==> src/rtl/axi4s_pkg.sv <==
// Shared types and helpers for the AXI4-Stream round-robin arbiter.
package axi4s_pkg;

  typedef enum logic [0:0] {StIdle, StLocked} arb_state_e;

  localparam int unsigned MaxSlaves = 16;
  localparam int unsigned MaxIdxW   = 4;

  typedef struct packed {
    logic               valid;
    logic [MaxIdxW-1:0] idx;
  } rr_sel_t;

  // Reference round-robin pick: first set bit of req at or after ptr, modulo num.
  function automatic rr_sel_t rr_select(input logic [MaxSlaves-1:0] req,
                                        input logic [MaxIdxW-1:0]   ptr,
                                        input int unsigned          num);
    rr_sel_t     res;
    int unsigned j;
    res = '0;
    for (int unsigned i = 0; i < MaxSlaves; i++) begin
      j = (32'(ptr) + i) % num;
      if (i < num && !res.valid && req[j[MaxIdxW-1:0]]) begin
        res.valid = 1'b1;
        res.idx   = j[MaxIdxW-1:0];
      end
    end
    return res;
  endfunction

endpackage

==> src/rtl/rr_priority_select.sv <==
// Combinational round-robin select: rotate by ptr, find first one, un-rotate.
module rr_priority_select
  import axi4s_pkg::*;
#(
  parameter int unsigned NumReq = 4,
  localparam int unsigned IdxW  = $clog2(NumReq)
) (
  input  logic [NumReq-1:0] req,
  input  logic [IdxW-1:0]   ptr,
  output logic [NumReq-1:0] onehot,
  output logic [IdxW-1:0]   idx,
  output logic              valid
);

  localparam logic [IdxW:0] NumVal = (IdxW+1)'(NumReq);

  logic [2*NumReq-1:0] req_dbl;
  logic [NumReq-1:0]   req_rot;
  logic [IdxW-1:0]     rot_idx;
  logic                found;
  logic [IdxW:0]       idx_sum;

  assign req_dbl = {req, req} >> ptr;
  assign req_rot = req_dbl[NumReq-1:0];

  always_comb begin
    found   = 1'b0;
    rot_idx = '0;
    for (int unsigned i = 0; i < NumReq; i++) begin
      if (!found && req_rot[i]) begin
        found   = 1'b1;
        rot_idx = IdxW'(i);
      end
    end
  end

  assign idx_sum = {1'b0, rot_idx} + {1'b0, ptr};
  assign idx     = (idx_sum >= NumVal) ? IdxW'(idx_sum - NumVal) : idx_sum[IdxW-1:0];
  assign valid   = found;
  assign onehot  = found ? (NumReq'(1) << idx) : '0;

endmodule

==> src/rtl/axi4s_rr_arbiter.sv <==
// Packet-level round-robin AXI4-Stream arbiter; grant is held until the tlast handshake.
module axi4s_rr_arbiter
  import axi4s_pkg::*;
#(
  parameter int unsigned NUM_SLAVES  = 4,
  parameter int unsigned TDATA_WIDTH = 8,
  parameter int unsigned TKEEP_WIDTH = TDATA_WIDTH / 8,
  parameter int unsigned TSTRB_WIDTH = TDATA_WIDTH / 8,
  parameter int unsigned TUSER_WIDTH = 1,
  parameter int unsigned TDEST_WIDTH = 1,
  parameter int unsigned TID_WIDTH   = 1
) (
  input  logic                              aclk,
  input  logic                              areset,
  input  logic [NUM_SLAVES-1:0]             s_tvalid,
  output logic [NUM_SLAVES-1:0]             s_tready,
  input  logic [NUM_SLAVES-1:0]             s_tlast,
  input  logic [NUM_SLAVES*TDATA_WIDTH-1:0] s_tdata,
  input  logic [NUM_SLAVES*TKEEP_WIDTH-1:0] s_tkeep,
  input  logic [NUM_SLAVES*TSTRB_WIDTH-1:0] s_tstrb,
  input  logic [NUM_SLAVES*TUSER_WIDTH-1:0] s_tuser,
  input  logic [NUM_SLAVES*TDEST_WIDTH-1:0] s_tdest,
  input  logic [NUM_SLAVES*TID_WIDTH-1:0]   s_tid,
  output logic                              m_tvalid,
  input  logic                              m_tready,
  output logic                              m_tlast,
  output logic [TDATA_WIDTH-1:0]            m_tdata,
  output logic [TKEEP_WIDTH-1:0]            m_tkeep,
  output logic [TSTRB_WIDTH-1:0]            m_tstrb,
  output logic [TUSER_WIDTH-1:0]            m_tuser,
  output logic [TDEST_WIDTH-1:0]            m_tdest,
  output logic [TID_WIDTH-1:0]              m_tid,
  output logic [NUM_SLAVES-1:0]             grant
);

  localparam int unsigned IdxW = $clog2(NUM_SLAVES);

  arb_state_e            state_q, state_d;
  logic [NUM_SLAVES-1:0] grant_q, grant_d;
  logic [IdxW-1:0]       rr_ptr_q, rr_ptr_d;
  logic [NUM_SLAVES-1:0] sel_onehot;
  logic [IdxW-1:0]       sel_idx;
  logic                  sel_valid;
  logic [NUM_SLAVES-1:0] mux_sel;
  logic                  handshake;

  rr_priority_select #(
    .NumReq (NUM_SLAVES)
  ) u_select (
    .req    (s_tvalid),
    .ptr    (rr_ptr_q),
    .onehot (sel_onehot),
    .idx    (sel_idx),
    .valid  (sel_valid)
  );

  // grant_q is all-zero outside StLocked, so valid/ready gate to zero when idle.
  assign m_tvalid  = |(s_tvalid & grant_q);
  assign s_tready  = grant_q & {NUM_SLAVES{m_tready}};
  assign handshake = m_tvalid & m_tready & m_tlast;
  assign grant     = grant_q;

  always_comb begin
    state_d  = state_q;
    grant_d  = grant_q;
    rr_ptr_d = rr_ptr_q;
    unique case (state_q)
      StIdle: begin
        if (sel_valid) begin
          state_d  = StLocked;
          grant_d  = sel_onehot;
          rr_ptr_d = (sel_idx == IdxW'(NUM_SLAVES - 1)) ? '0 : sel_idx + IdxW'(1);
        end
      end
      StLocked: begin
        if (handshake) begin
          state_d = StIdle;
          grant_d = '0;
        end
      end
      default: begin
        state_d = StIdle;
        grant_d = '0;
      end
    endcase
  end

  always_ff @(posedge aclk or posedge areset) begin
    if (areset) begin
      state_q  <= StIdle;
      grant_q  <= '0;
      rr_ptr_q <= '0;
    end else begin
      state_q  <= state_d;
      grant_q  <= grant_d;
      rr_ptr_q <= rr_ptr_d;
    end
  end

  // Idle cycles still drive slave 0's payload so the outputs never float to X.
  assign mux_sel = (state_q == StLocked) ? grant_q : NUM_SLAVES'(1);

  always_comb begin
    m_tlast = 1'b0;
    m_tdata = '0;
    m_tkeep = '0;
    m_tstrb = '0;
    m_tuser = '0;
    m_tdest = '0;
    m_tid   = '0;
    for (int unsigned i = 0; i < NUM_SLAVES; i++) begin
      m_tlast = m_tlast | (s_tlast[i] & mux_sel[i]);
      m_tdata = m_tdata | (s_tdata[i*TDATA_WIDTH +: TDATA_WIDTH] & {TDATA_WIDTH{mux_sel[i]}});
      m_tkeep = m_tkeep | (s_tkeep[i*TKEEP_WIDTH +: TKEEP_WIDTH] & {TKEEP_WIDTH{mux_sel[i]}});
      m_tstrb = m_tstrb | (s_tstrb[i*TSTRB_WIDTH +: TSTRB_WIDTH] & {TSTRB_WIDTH{mux_sel[i]}});
      m_tuser = m_tuser | (s_tuser[i*TUSER_WIDTH +: TUSER_WIDTH] & {TUSER_WIDTH{mux_sel[i]}});
      m_tdest = m_tdest | (s_tdest[i*TDEST_WIDTH +: TDEST_WIDTH] & {TDEST_WIDTH{mux_sel[i]}});
      m_tid   = m_tid   | (s_tid[i*TID_WIDTH +: TID_WIDTH]       & {TID_WIDTH{mux_sel[i]}});
    end
  end

endmodule

==> config.mk <==
export PLATFORM = ihp-sg13g2
export DESIGN_NAME = axi4s_rr_arbiter
export DESIGN_NICKNAME = d
export VERILOG_FILES = /design/src/rtl/axi4s_pkg.sv /design/src/rtl/rr_priority_select.sv /design/src/rtl/axi4s_rr_arbiter.sv
export SDC_FILE = /design/constraint.sdc
export NUM_CORES = 1
export LEC_CHECK = 0
export BUFFER_PORTS_ARGS = -buffer_cell sg13g2_buf_4
export CORE_UTILIZATION = 38
export DETAILED_ROUTE_END_ITERATION = 12
export PLACE_DENSITY = 0.86
export SETUP_SLACK_MARGIN = 0.05
export SKIP_CTS_REPAIR_TIMING = 1
export SLEW_MARGIN = 20
export SYNTH_ARGS = -nofsm -noshare
export SYNTH_HDL_FRONTEND = slang
export SYNTH_SLANG_ARGS = --single-unit
==> constraint.sdc <==
create_clock -name aclk -period 0.87 [get_ports aclk]
set_clock_uncertainty 0.05 [all_clocks]
set_input_delay 0.1305 -clock aclk [delete_from_list [all_inputs] [get_ports aclk]]
set_output_delay 0.1305 -clock aclk [all_outputs]
set_load 0.01 [all_outputs]
==> flow_summary.ini, run 1 <==
[floorplan]
die_x_um = 102
fp.dieArea_sq_um = 10300
core_sq_um = 4260
start_util_pct = 39.6
ios = 86
fp.dieH_um = 102
tapCellCount = 0
num_rows = 17

[timing]
rsz0062_at_grt = true
max_freq_mhz = 869
tightest_slew_ns = 0.242
slew_headroom_pct = 90.3
setup_slack_ns = -0.280
fin_crit_sh_pct = 132
drv_fanout = 0
hold_viol_final = 0
min_period_ns = 1.15
slew_violations = 0
setup_viol = 24

[global_route]
antenna_found_initial = 0
overflow = 0
grt_max_degree = 9
grt_pass1_wl_um = 10600
grt_usage_pct = 9.13
grt_pass1_vias = 1506

[critical_path]
rr_endpoint = grant[1]
reg2reg_setup_slack_ns = -0.28
worstRegToRegCells = 8
crit_path_end_kind = flop
cp.required_ns = 0.84
worstSetupEndpoint = grant[1]
crit_start = grant[1]
reg2reg_from = grant[1]
critPathMaxFanout = 5
crit_arrival_ns = 1.12
critPathKind = reg -> reg
cp-start-kind = flop

[status]
status = complete, but fails checks
failed_checks = negative setup slack

[power_and_ir_drop]
finalPower_uw = 4050
p_leak_uw = 0.0866
p_per_area_nw_per_um2 = 1110
p_seq_share_pct = 18.6
combPwrFrac_pct = 77.7
ir_drop_mv = 12.5
switchingPower_uw = 1500
internal_power_uw = 2550
p_sw_share_pct = 36.9
power_frac_clock_pct = 3.7

[detailed_routing]
drt-total-wl_um = 7950
routedWlPerCell_um = 27.2
drc = 0
ant_nets = 0
via_count = 1684
drt-pass1-iter-count = 4
viasPerCell = 5.77
drt_iter0_drc = 92

[placement]
port_buffers = 85
place_congestion = 0.597
post-dp-hpwl_um = 6180

[clocking]
cts_root_buffer = buf_2
cts_tree = done
clockBufferDepth = 2
h-tree-depth = 1
clk_latency_ns = 0.16
cts_inserted_buffers = 3
cts_sinks = 7
path_clk_slew_ns = 0.04

[finish]
post-route-util_pct = 85.6
drive_gt1_share_pct = 43.2
diodes = 0
area_growth_syn_to_layout_pct = 116
finalNetCount = 356
nFillCells = 162

[job]
maxCapViolations = 0

[logic_synthesis]
syn_inst = 160
syn_nets = 223
ys_seq_elements = 7
ys.flop_type = dfrbpq_1
ys_types = 22
synth_area_sq_um = 1680
yosysSeqAreaShare_pct = 20.4
synth.avg_cell_area_sq_um = 10.5
yosysWarnings = 1

[worst_hold_path]
hold_path_class = in -> reg
[cell usage after synthesis (all sizes together) (2+ instances only)]
library cell / n / area, sq um
nand2: 34 / 247
a22oi: 31 / 336
inv: 20 / 109
o21ai: 16 / 145
buf: 14 / 123
a21oi: 9 / 81.6
dfrbpq: 7 / 343
nand2b: 7 / 68.9
and2: 5 / 45.4
nand3: 5 / 45.4
nor2: 4 / 32.7
a21o: 2 / 25.4
[worst max-delay path, cell delays in order, from the launching register on]
cell      delay (ns)
dfrbpq_2        0.22
buf_1           0.09
a22oi_1         0.09
nand2_1         0.10
buf_1           0.08
o21ai_1         0.11
buf_2           0.11
nand3_1         0.10
o21ai_1         0.07
[worst min path at each step]
| stage | startpoint | endpoint | cells past startpoint | slack (ns) |
|---|---|---|---|---|
| floorplan | grant[3] | grant[3] | 0 | 0.25 |
| global route | s_tvalid[2] | rr_ptr_q[0] | 4 | 0.22 |
| finish | s_tvalid[2] | rr_ptr_q[0] | 4 | 0.21 |
| detailed placement | grant[1] | grant[1] | 2 | 0.28 |
| global placement | grant[1] | grant[1] | 2 | 0.26 |
| CTS | s_tvalid[2] | rr_ptr_q[0] | 4 | 0.21 |
[power groups by stage]
stage | sequential (uW) | combinational, uW | clock [uW]
final | 754 | 3150 | 149
after global routing | 764 | 3370 | 167
after CTS | 717 | 2430 | 150
after detailed placement | 725 | 2420 | 0
after global placement | 718 | 2360 | 0
after floorplan | 685 | 1210 | 0
[cells in the final DEF (no fill, tap or decap)]
cell and instances:
nand2_1 32, a22oi_1 31, a221oi_1 1, and2_1 5, nor2b_1 1, a21o_1 2, nor2_1 3, dfrbpq_2 6
or4_1 1, buf_1 33, buf_2 9, nor3_1 1, mux2_1 1, nand2b_2 1, inv_1 18, buf_8 19
a21oi_1 8, inv_2 3, nor2_2 1, a21oi_2 1, buf_16 2, nand2_2 2, nand2b_1 6, xor2_1 1
nand3_1 5, o21ai_1 16, dfrbpq_1 1, buf_4 82
[registers in the layout (all words and copies together), names as in the netlist]
name,flops
grant,4
rr_ptr_q,2
state_q,1
[cells by family (layout without fill, tap and decap cells)]
| logic type | Yosys count | count (layout) | share of synthesized area [%] |
|---|---|---|---|
| AO/OA/AOI/OAI | 59 | 59 | 35.8 |
| AND/OR/NAND/NOR | 58 | 58 | 28.0 |
| buffers and inverters | 34 | 166 | 13.8 |
| flip-flops | 7 | 7 | 20.4 |
| XOR/XNOR | 1 | 1 | 0.863 |
| multiplexers | 1 | 1 | 1.08 |
[routing by layer]
metal   GRT usage [%]  vias to the layer above  wire length [um]
Metal1              -                      827                 -
Metal2           26.4                      776              4540
Metal3           11.7                       81              2780
Metal4          0.658                        0               630
Metal5              0                        -                 0
[final cells by class]
| class | instances | area [sq um] | area share, % |
|---|---|---|---|
| clock buffers | 3 | 27.2 | 0.747 |
| clock inverters | 1 | 5.44 | 0.149 |
| inverters | 20 | 114 | 3.14 |
| multi-input cells | 119 | 1120 | 30.8 |
| flip-flops and latches | 7 | 354 | 9.71 |
| repair buffers | 142 | 2020 | 55.5 |
[stage by stage]
step           hold WS (ns)  worst slack [ns]  instances  area [sq um]  TNS (ns)
3_5_place_dp          0.283            -0.119        273          3190    -0.853
5_1_grt               0.220            -0.366        292          3650     -5.96
6_report              0.211            -0.280        292          3650     -4.41
4_1_cts               0.207            -0.230        277          3220     -3.57
3_3_place_gp          0.256           -0.0584        273          3190    -0.356
2_1_floorplan         0.254           -0.0488        160          1760    -0.183
Note: power is estimated with default switching activity, not from simulation.
==> inputs of run 2 (changes only) <==
--- a/constraint.sdc
+++ b/constraint.sdc
@@ -4,2 +4,2 @@
 set_output_delay 0.1305 -clock aclk [all_outputs]
-set_load 0.01 [all_outputs]
+set_load 0.02 [all_outputs]
==> run 2 against run 1 <==
Against the previous run: the run still ends with negative setup slack unresolved; count of clock-buffer cells in the layout is the same; first-iteration DRC count increased by 15%; sequential power barely moved; critical endpoint is now m_tdata[2]; total power shrank 0.66%; critical path type is now reg -> out.
==> flow_summary.ini, run 2 (synthesis gave the netlist of run 1 again) <==
[status]
status = complete, but fails checks
failed_checks = negative setup slack

[clocking]
cts_inserted_buffers = 3
cts_root_buffer = buf_2
clockBufferDepth = 2
cts_tree = done
path_clk_slew_ns = 0.05
cts_sinks = 7
h-tree-depth = 1
clk_latency_ns = 0.15

[critical_path]
cp_cell_sequence = nand2b_2, buf_2, buf_2, a22oi_1, inv_1, buf_4
cp-start-kind = flop
slowest_stage = dfrbpq_2
reg2reg_setup_slack_ns = -0.15
critPathKind = reg -> out
crit_arrival_ns = 0.93
cp.required_ns = 0.69
cp_common_cell = buf_2
crit_path_end_kind = output pin
critPathMaxFanout = 4
cp_slowest_stage_delay_ns = 0.20

[power_and_ir_drop]
p_per_area_nw_per_um2 = 1140
p_leak_uw = 0.0900
ir_drop_mv = 14.1

[detailed_routing]
route.metal3.wl_um = 2560
ant_nets = 0
wl_metal2_um = 4290
wl_metal4_um = 527
drt_iter0_drc = 106
drt-total-wl_um = 7380
drc = 0
viasPerCell = 5.84
routedWlPerCell_um = 25.5
via_count = 1695
drt-pass1-iter-count = 4

[timing]
drv_fanout = 0
slew_violations = 0
hold_viol_final = 0
setup_slack_ns = -0.237
min_period_ns = 1.11
rsz0062_at_grt = true
setup_viol = 21
setup_tns_ns = -3.45
max_freq_mhz = 903
tightest_slew_ns = 0.191
fin_crit_sh_pct = 127
slew_headroom_pct = 92.4

[placement]
post-dp-hpwl_um = 5860
dpl.cell_count = 274
port_buffers = 85
pre_cts_slack_ns = -0.0444
place_congestion = 0.606

[job]
maxCapViolations = 0

[global_route]
grt_pass1_wl_um = 10200
grt_usage_pct = 8.74
antenna_found_initial = 0
grt_pass1_vias = 1503
overflow = 0
grt_max_degree = 9

[finish]
final_common_cell = buf_4
fin_cells = 290
final_cell_mix = 81 x buf_4, 33 x buf_1, 32 x nand2_1
diodes = 0
drive_gt1_share_pct = 43.8
area_growth_syn_to_layout_pct = 110
finalNetCount = 354
largest_reg_flops = 4
nFillCells = 167

[floorplan]
tapCellCount = 0
num_rows = 17
ios = 86
die_x_um = 102
fp.dieArea_sq_um = 10300
core_sq_um = 4260
fp.dieH_um = 102
start_util_pct = 39.6

[worst_hold_path]
hold_path_class = in -> reg
run 2: cell types whose count changed in the layout (fill, tap and decap cells not counted), sizes merged:
cell  before  now
buf      145  143
run 2: final cells by class:
class                      instances  area [sq um]  share of cell area (%)
inverter                          20           120                    3.39
clock inverter                     1          5.44                   0.154
clock buffer                       3          27.2                   0.770
multi-input combinational        119          1120                    31.8
sequential                         7           356                    10.1
timing repair buffer             140          1910                    53.9
run 2: routing by layer:
metal	global-route usage (%)	share of wire (%)	up-vias
Metal1	-	-	820
Metal2	25.5	58	771
Metal3	11.5	35	104
Metal4	0	7.1	0
Metal5	0	0	-
run 2: power by group:
group,switching [uW],internal (uW)
logic,1450,1670
registers,131,624
clock network,74.5,71.5
run 2: worst paths after layout:
| kind | startpoint | endpoint | depth (start not counted) |
|---|---|---|---|
| max | grant[0] | m_tdata[2] | 6 |
| min | s_tvalid[1] | grant[2] | 4 |
| max reg2reg | grant[1] | grant[1] | 7 |
| min reg2reg | grant[2] | grant[2] | 2 |
| max in group asynchronous | areset | grant[3] | 2 |
| min in group asynchronous | areset | grant[1] | 2 |
run 2: metrics by stage:
stage	util, %	hold slack [ns]	area (sq um)	power [uW]
after CTS	75.8	0.232	3230	3500
after global placement	75.1	0.260	3200	3310
final	83.1	0.240	3540	4030
after global routing	83.1	0.257	3540	4260
after floorplan	-	0.269	1780	2150
after detailed placement	75.1	0.263	3200	3350
run 2: critical path: cells and delay by family, from the launching register on:
family,cells,cell delay [ns]
AOI/OAI and AO/OA,1,0.10
buffers and inverters,4,0.34
and+or+nand+nor,1,0.13
DFF,1,0.20
==> inputs of run 3 (changes only) <==
Settings changed: CORE_MARGIN set to 20, SKIP_CTS_REPAIR_TIMING 1 to not set, SLEW_MARGIN 20 to 40.
==> run 3 against run 2 <==
Against the previous run: the flow still finishes with violations (negative setup slack); worst hold slack improved by 0.0046 ns; first-iteration DRC count increased by 28%; die area increased by 10%; design area decreased by 0.87%; register-to-register slack got worse by 0.08 ns; non-clock buffer count decreased by 8; critical path depth unchanged; via count increased by 4.9%.
==> flow_summary.ini, run 3 (synthesis gave the netlist of run 1 again) <==
[clocking]
path_clk_slew_ns = 0.06
cts_root_buffer = buf_2
cts_tree = done
cts_inserted_buffers = 3
clk_latency_ns = 0.16
clockBufferDepth = 2
h-tree-depth = 1
cts_sinks = 7

[global_route]
grt_max_degree = 9
grt_use_metal2_pct = 29.3
grt_pass1_wl_um = 11600
grt_pass1_vias = 1553
metal4_usage_pct = 1.36
overflow = 0
grt_usage_pct = 9.68
antenna_found_initial = 0
grt_util_metal3_pct = 10.7
busiest_layer = Metal2

[floorplan]
start_util_pct = 42.0
num_rows = 16
fp.dieArea_sq_um = 11400
ios = 86
tapCellCount = 0
fp.dieH_um = 107
die_x_um = 107
core_sq_um = 4010

[timing]
max_freq_mhz = 892
rsz0062_at_grt = true
hold_viol_final = 0
slew_headroom_pct = 91.8
tightest_slew_ns = 0.206
setup_slack_ns = -0.251
hold-worst-slack_ns = 0.245
fin_crit_sh_pct = 129
slew_violations = 0
setup_viol = 23
drv_fanout = 0
min_period_ns = 1.12

[job]
maxCapViolations = 0

[detailed_routing]
viasPerCell = 6.30
wl_metal4_um = 1030
route.metal3.wl_um = 2670
routedWlPerCell_um = 29.7
drt-pass1-iter-count = 4
drc = 0
ant_nets = 0
drt_iter0_drc = 136
drt-total-wl_um = 8370
via_count = 1778
wl_metal2_um = 4670

[placement]
place_congestion = 0.523
pre_cts_slack_ns = -0.0574
post-dp-hpwl_um = 6610
port_buffers = 85
dpl.cell_count = 268

[finish]
finalNetCount = 346
diodes = 0
drive_gt1_share_pct = 45.4
final_cell_mix = 81 x buf_4, 32 x nand2_1, 31 x a22oi_1
area_growth_syn_to_layout_pct = 108
post-route-util_pct = 87.5
fin_cells = 282
final_common_cell = buf_4
largest_reg_flops = 4

[critical_path]
crit_path_end_kind = output pin
cp.required_ns = 0.69
reg2reg_setup_slack_ns = -0.23
critPathKind = reg -> out
critPathMaxFanout = 6
cp-start-kind = flop
crit_arrival_ns = 0.94

[power_and_ir_drop]
ir_drop_mv = 15.1
p_per_area_nw_per_um2 = 1170
finalPower_uw = 4090
p_leak_uw = 0.0775

[status]
status = complete, but fails checks
failed_checks = negative setup slack

[worst_hold_path]
hold_path_class = in -> reg
## run 3: cell count changes in the layout (fill, tap and decap cells not counted)
cell / before / now
buf_1: 33 / 23
buf_8: 15 / 17
dfrbpq_1: 0 / 1
dfrbpq_2: 7 / 6
inv_2: 3 / 4
inv_4: 1 / 0
## run 3: area by class of cell
class | count | area, sq um
repair buffers | 132 | 1880
clock buffers | 3 | 27.2
flip-flops and latches | 7 | 354
clock inverters | 1 | 5.44
inverters | 20 | 116
multi-input cells | 119 | 1120
fillers | 141 | 501
## run 3: final timing paths
kind	cells after the start	from	to
max in group asynchronous	2	areset	grant[1]
max	6	grant[3]	m_tdata[2]
min	4	s_tvalid[0]	grant[1]
min in group asynchronous	2	areset	grant[3]
max reg2reg	8	grant[3]	state_q
min reg2reg	2	grant[3]	grant[3]
## run 3: routing by layer
layer	part of all wire (%)	vias up
Metal5	0	-
Metal4	12	0
Metal3	32	164
Metal2	56	814
Metal1	-	800
## run 3: metrics by stage
step	cell area [sq um]	TNS, ns
after floorplan	1780	-0.307
after global placement	3170	-0.266
after detailed placement	3170	-0.663
after CTS	3390	-3.52
after global routing	3510	-5.72
final	3510	-4.49
## run 3: where the power goes
group	internal (uW)	switching, uW	total [uW]
sequential	619	139	758
clock	71.9	87.7	160
combinational	1690	1480	3170
## run 3: timing repair
item	in CTS	in global routing
hold buffers	0	0
setup buffers	4	7
pin swaps	10	13
setup endpoints to repair	27	28
resized for setup	20	14
## run 3: worst max-delay path: stages, from the launching register on
cell and delay, ns:
dfrbpq_2 0.23, buf_2 0.12, a22oi_1 0.09, nand2_1 0.09, a22oi_1 0.12, inv_1 0.06
buf_4 0.09
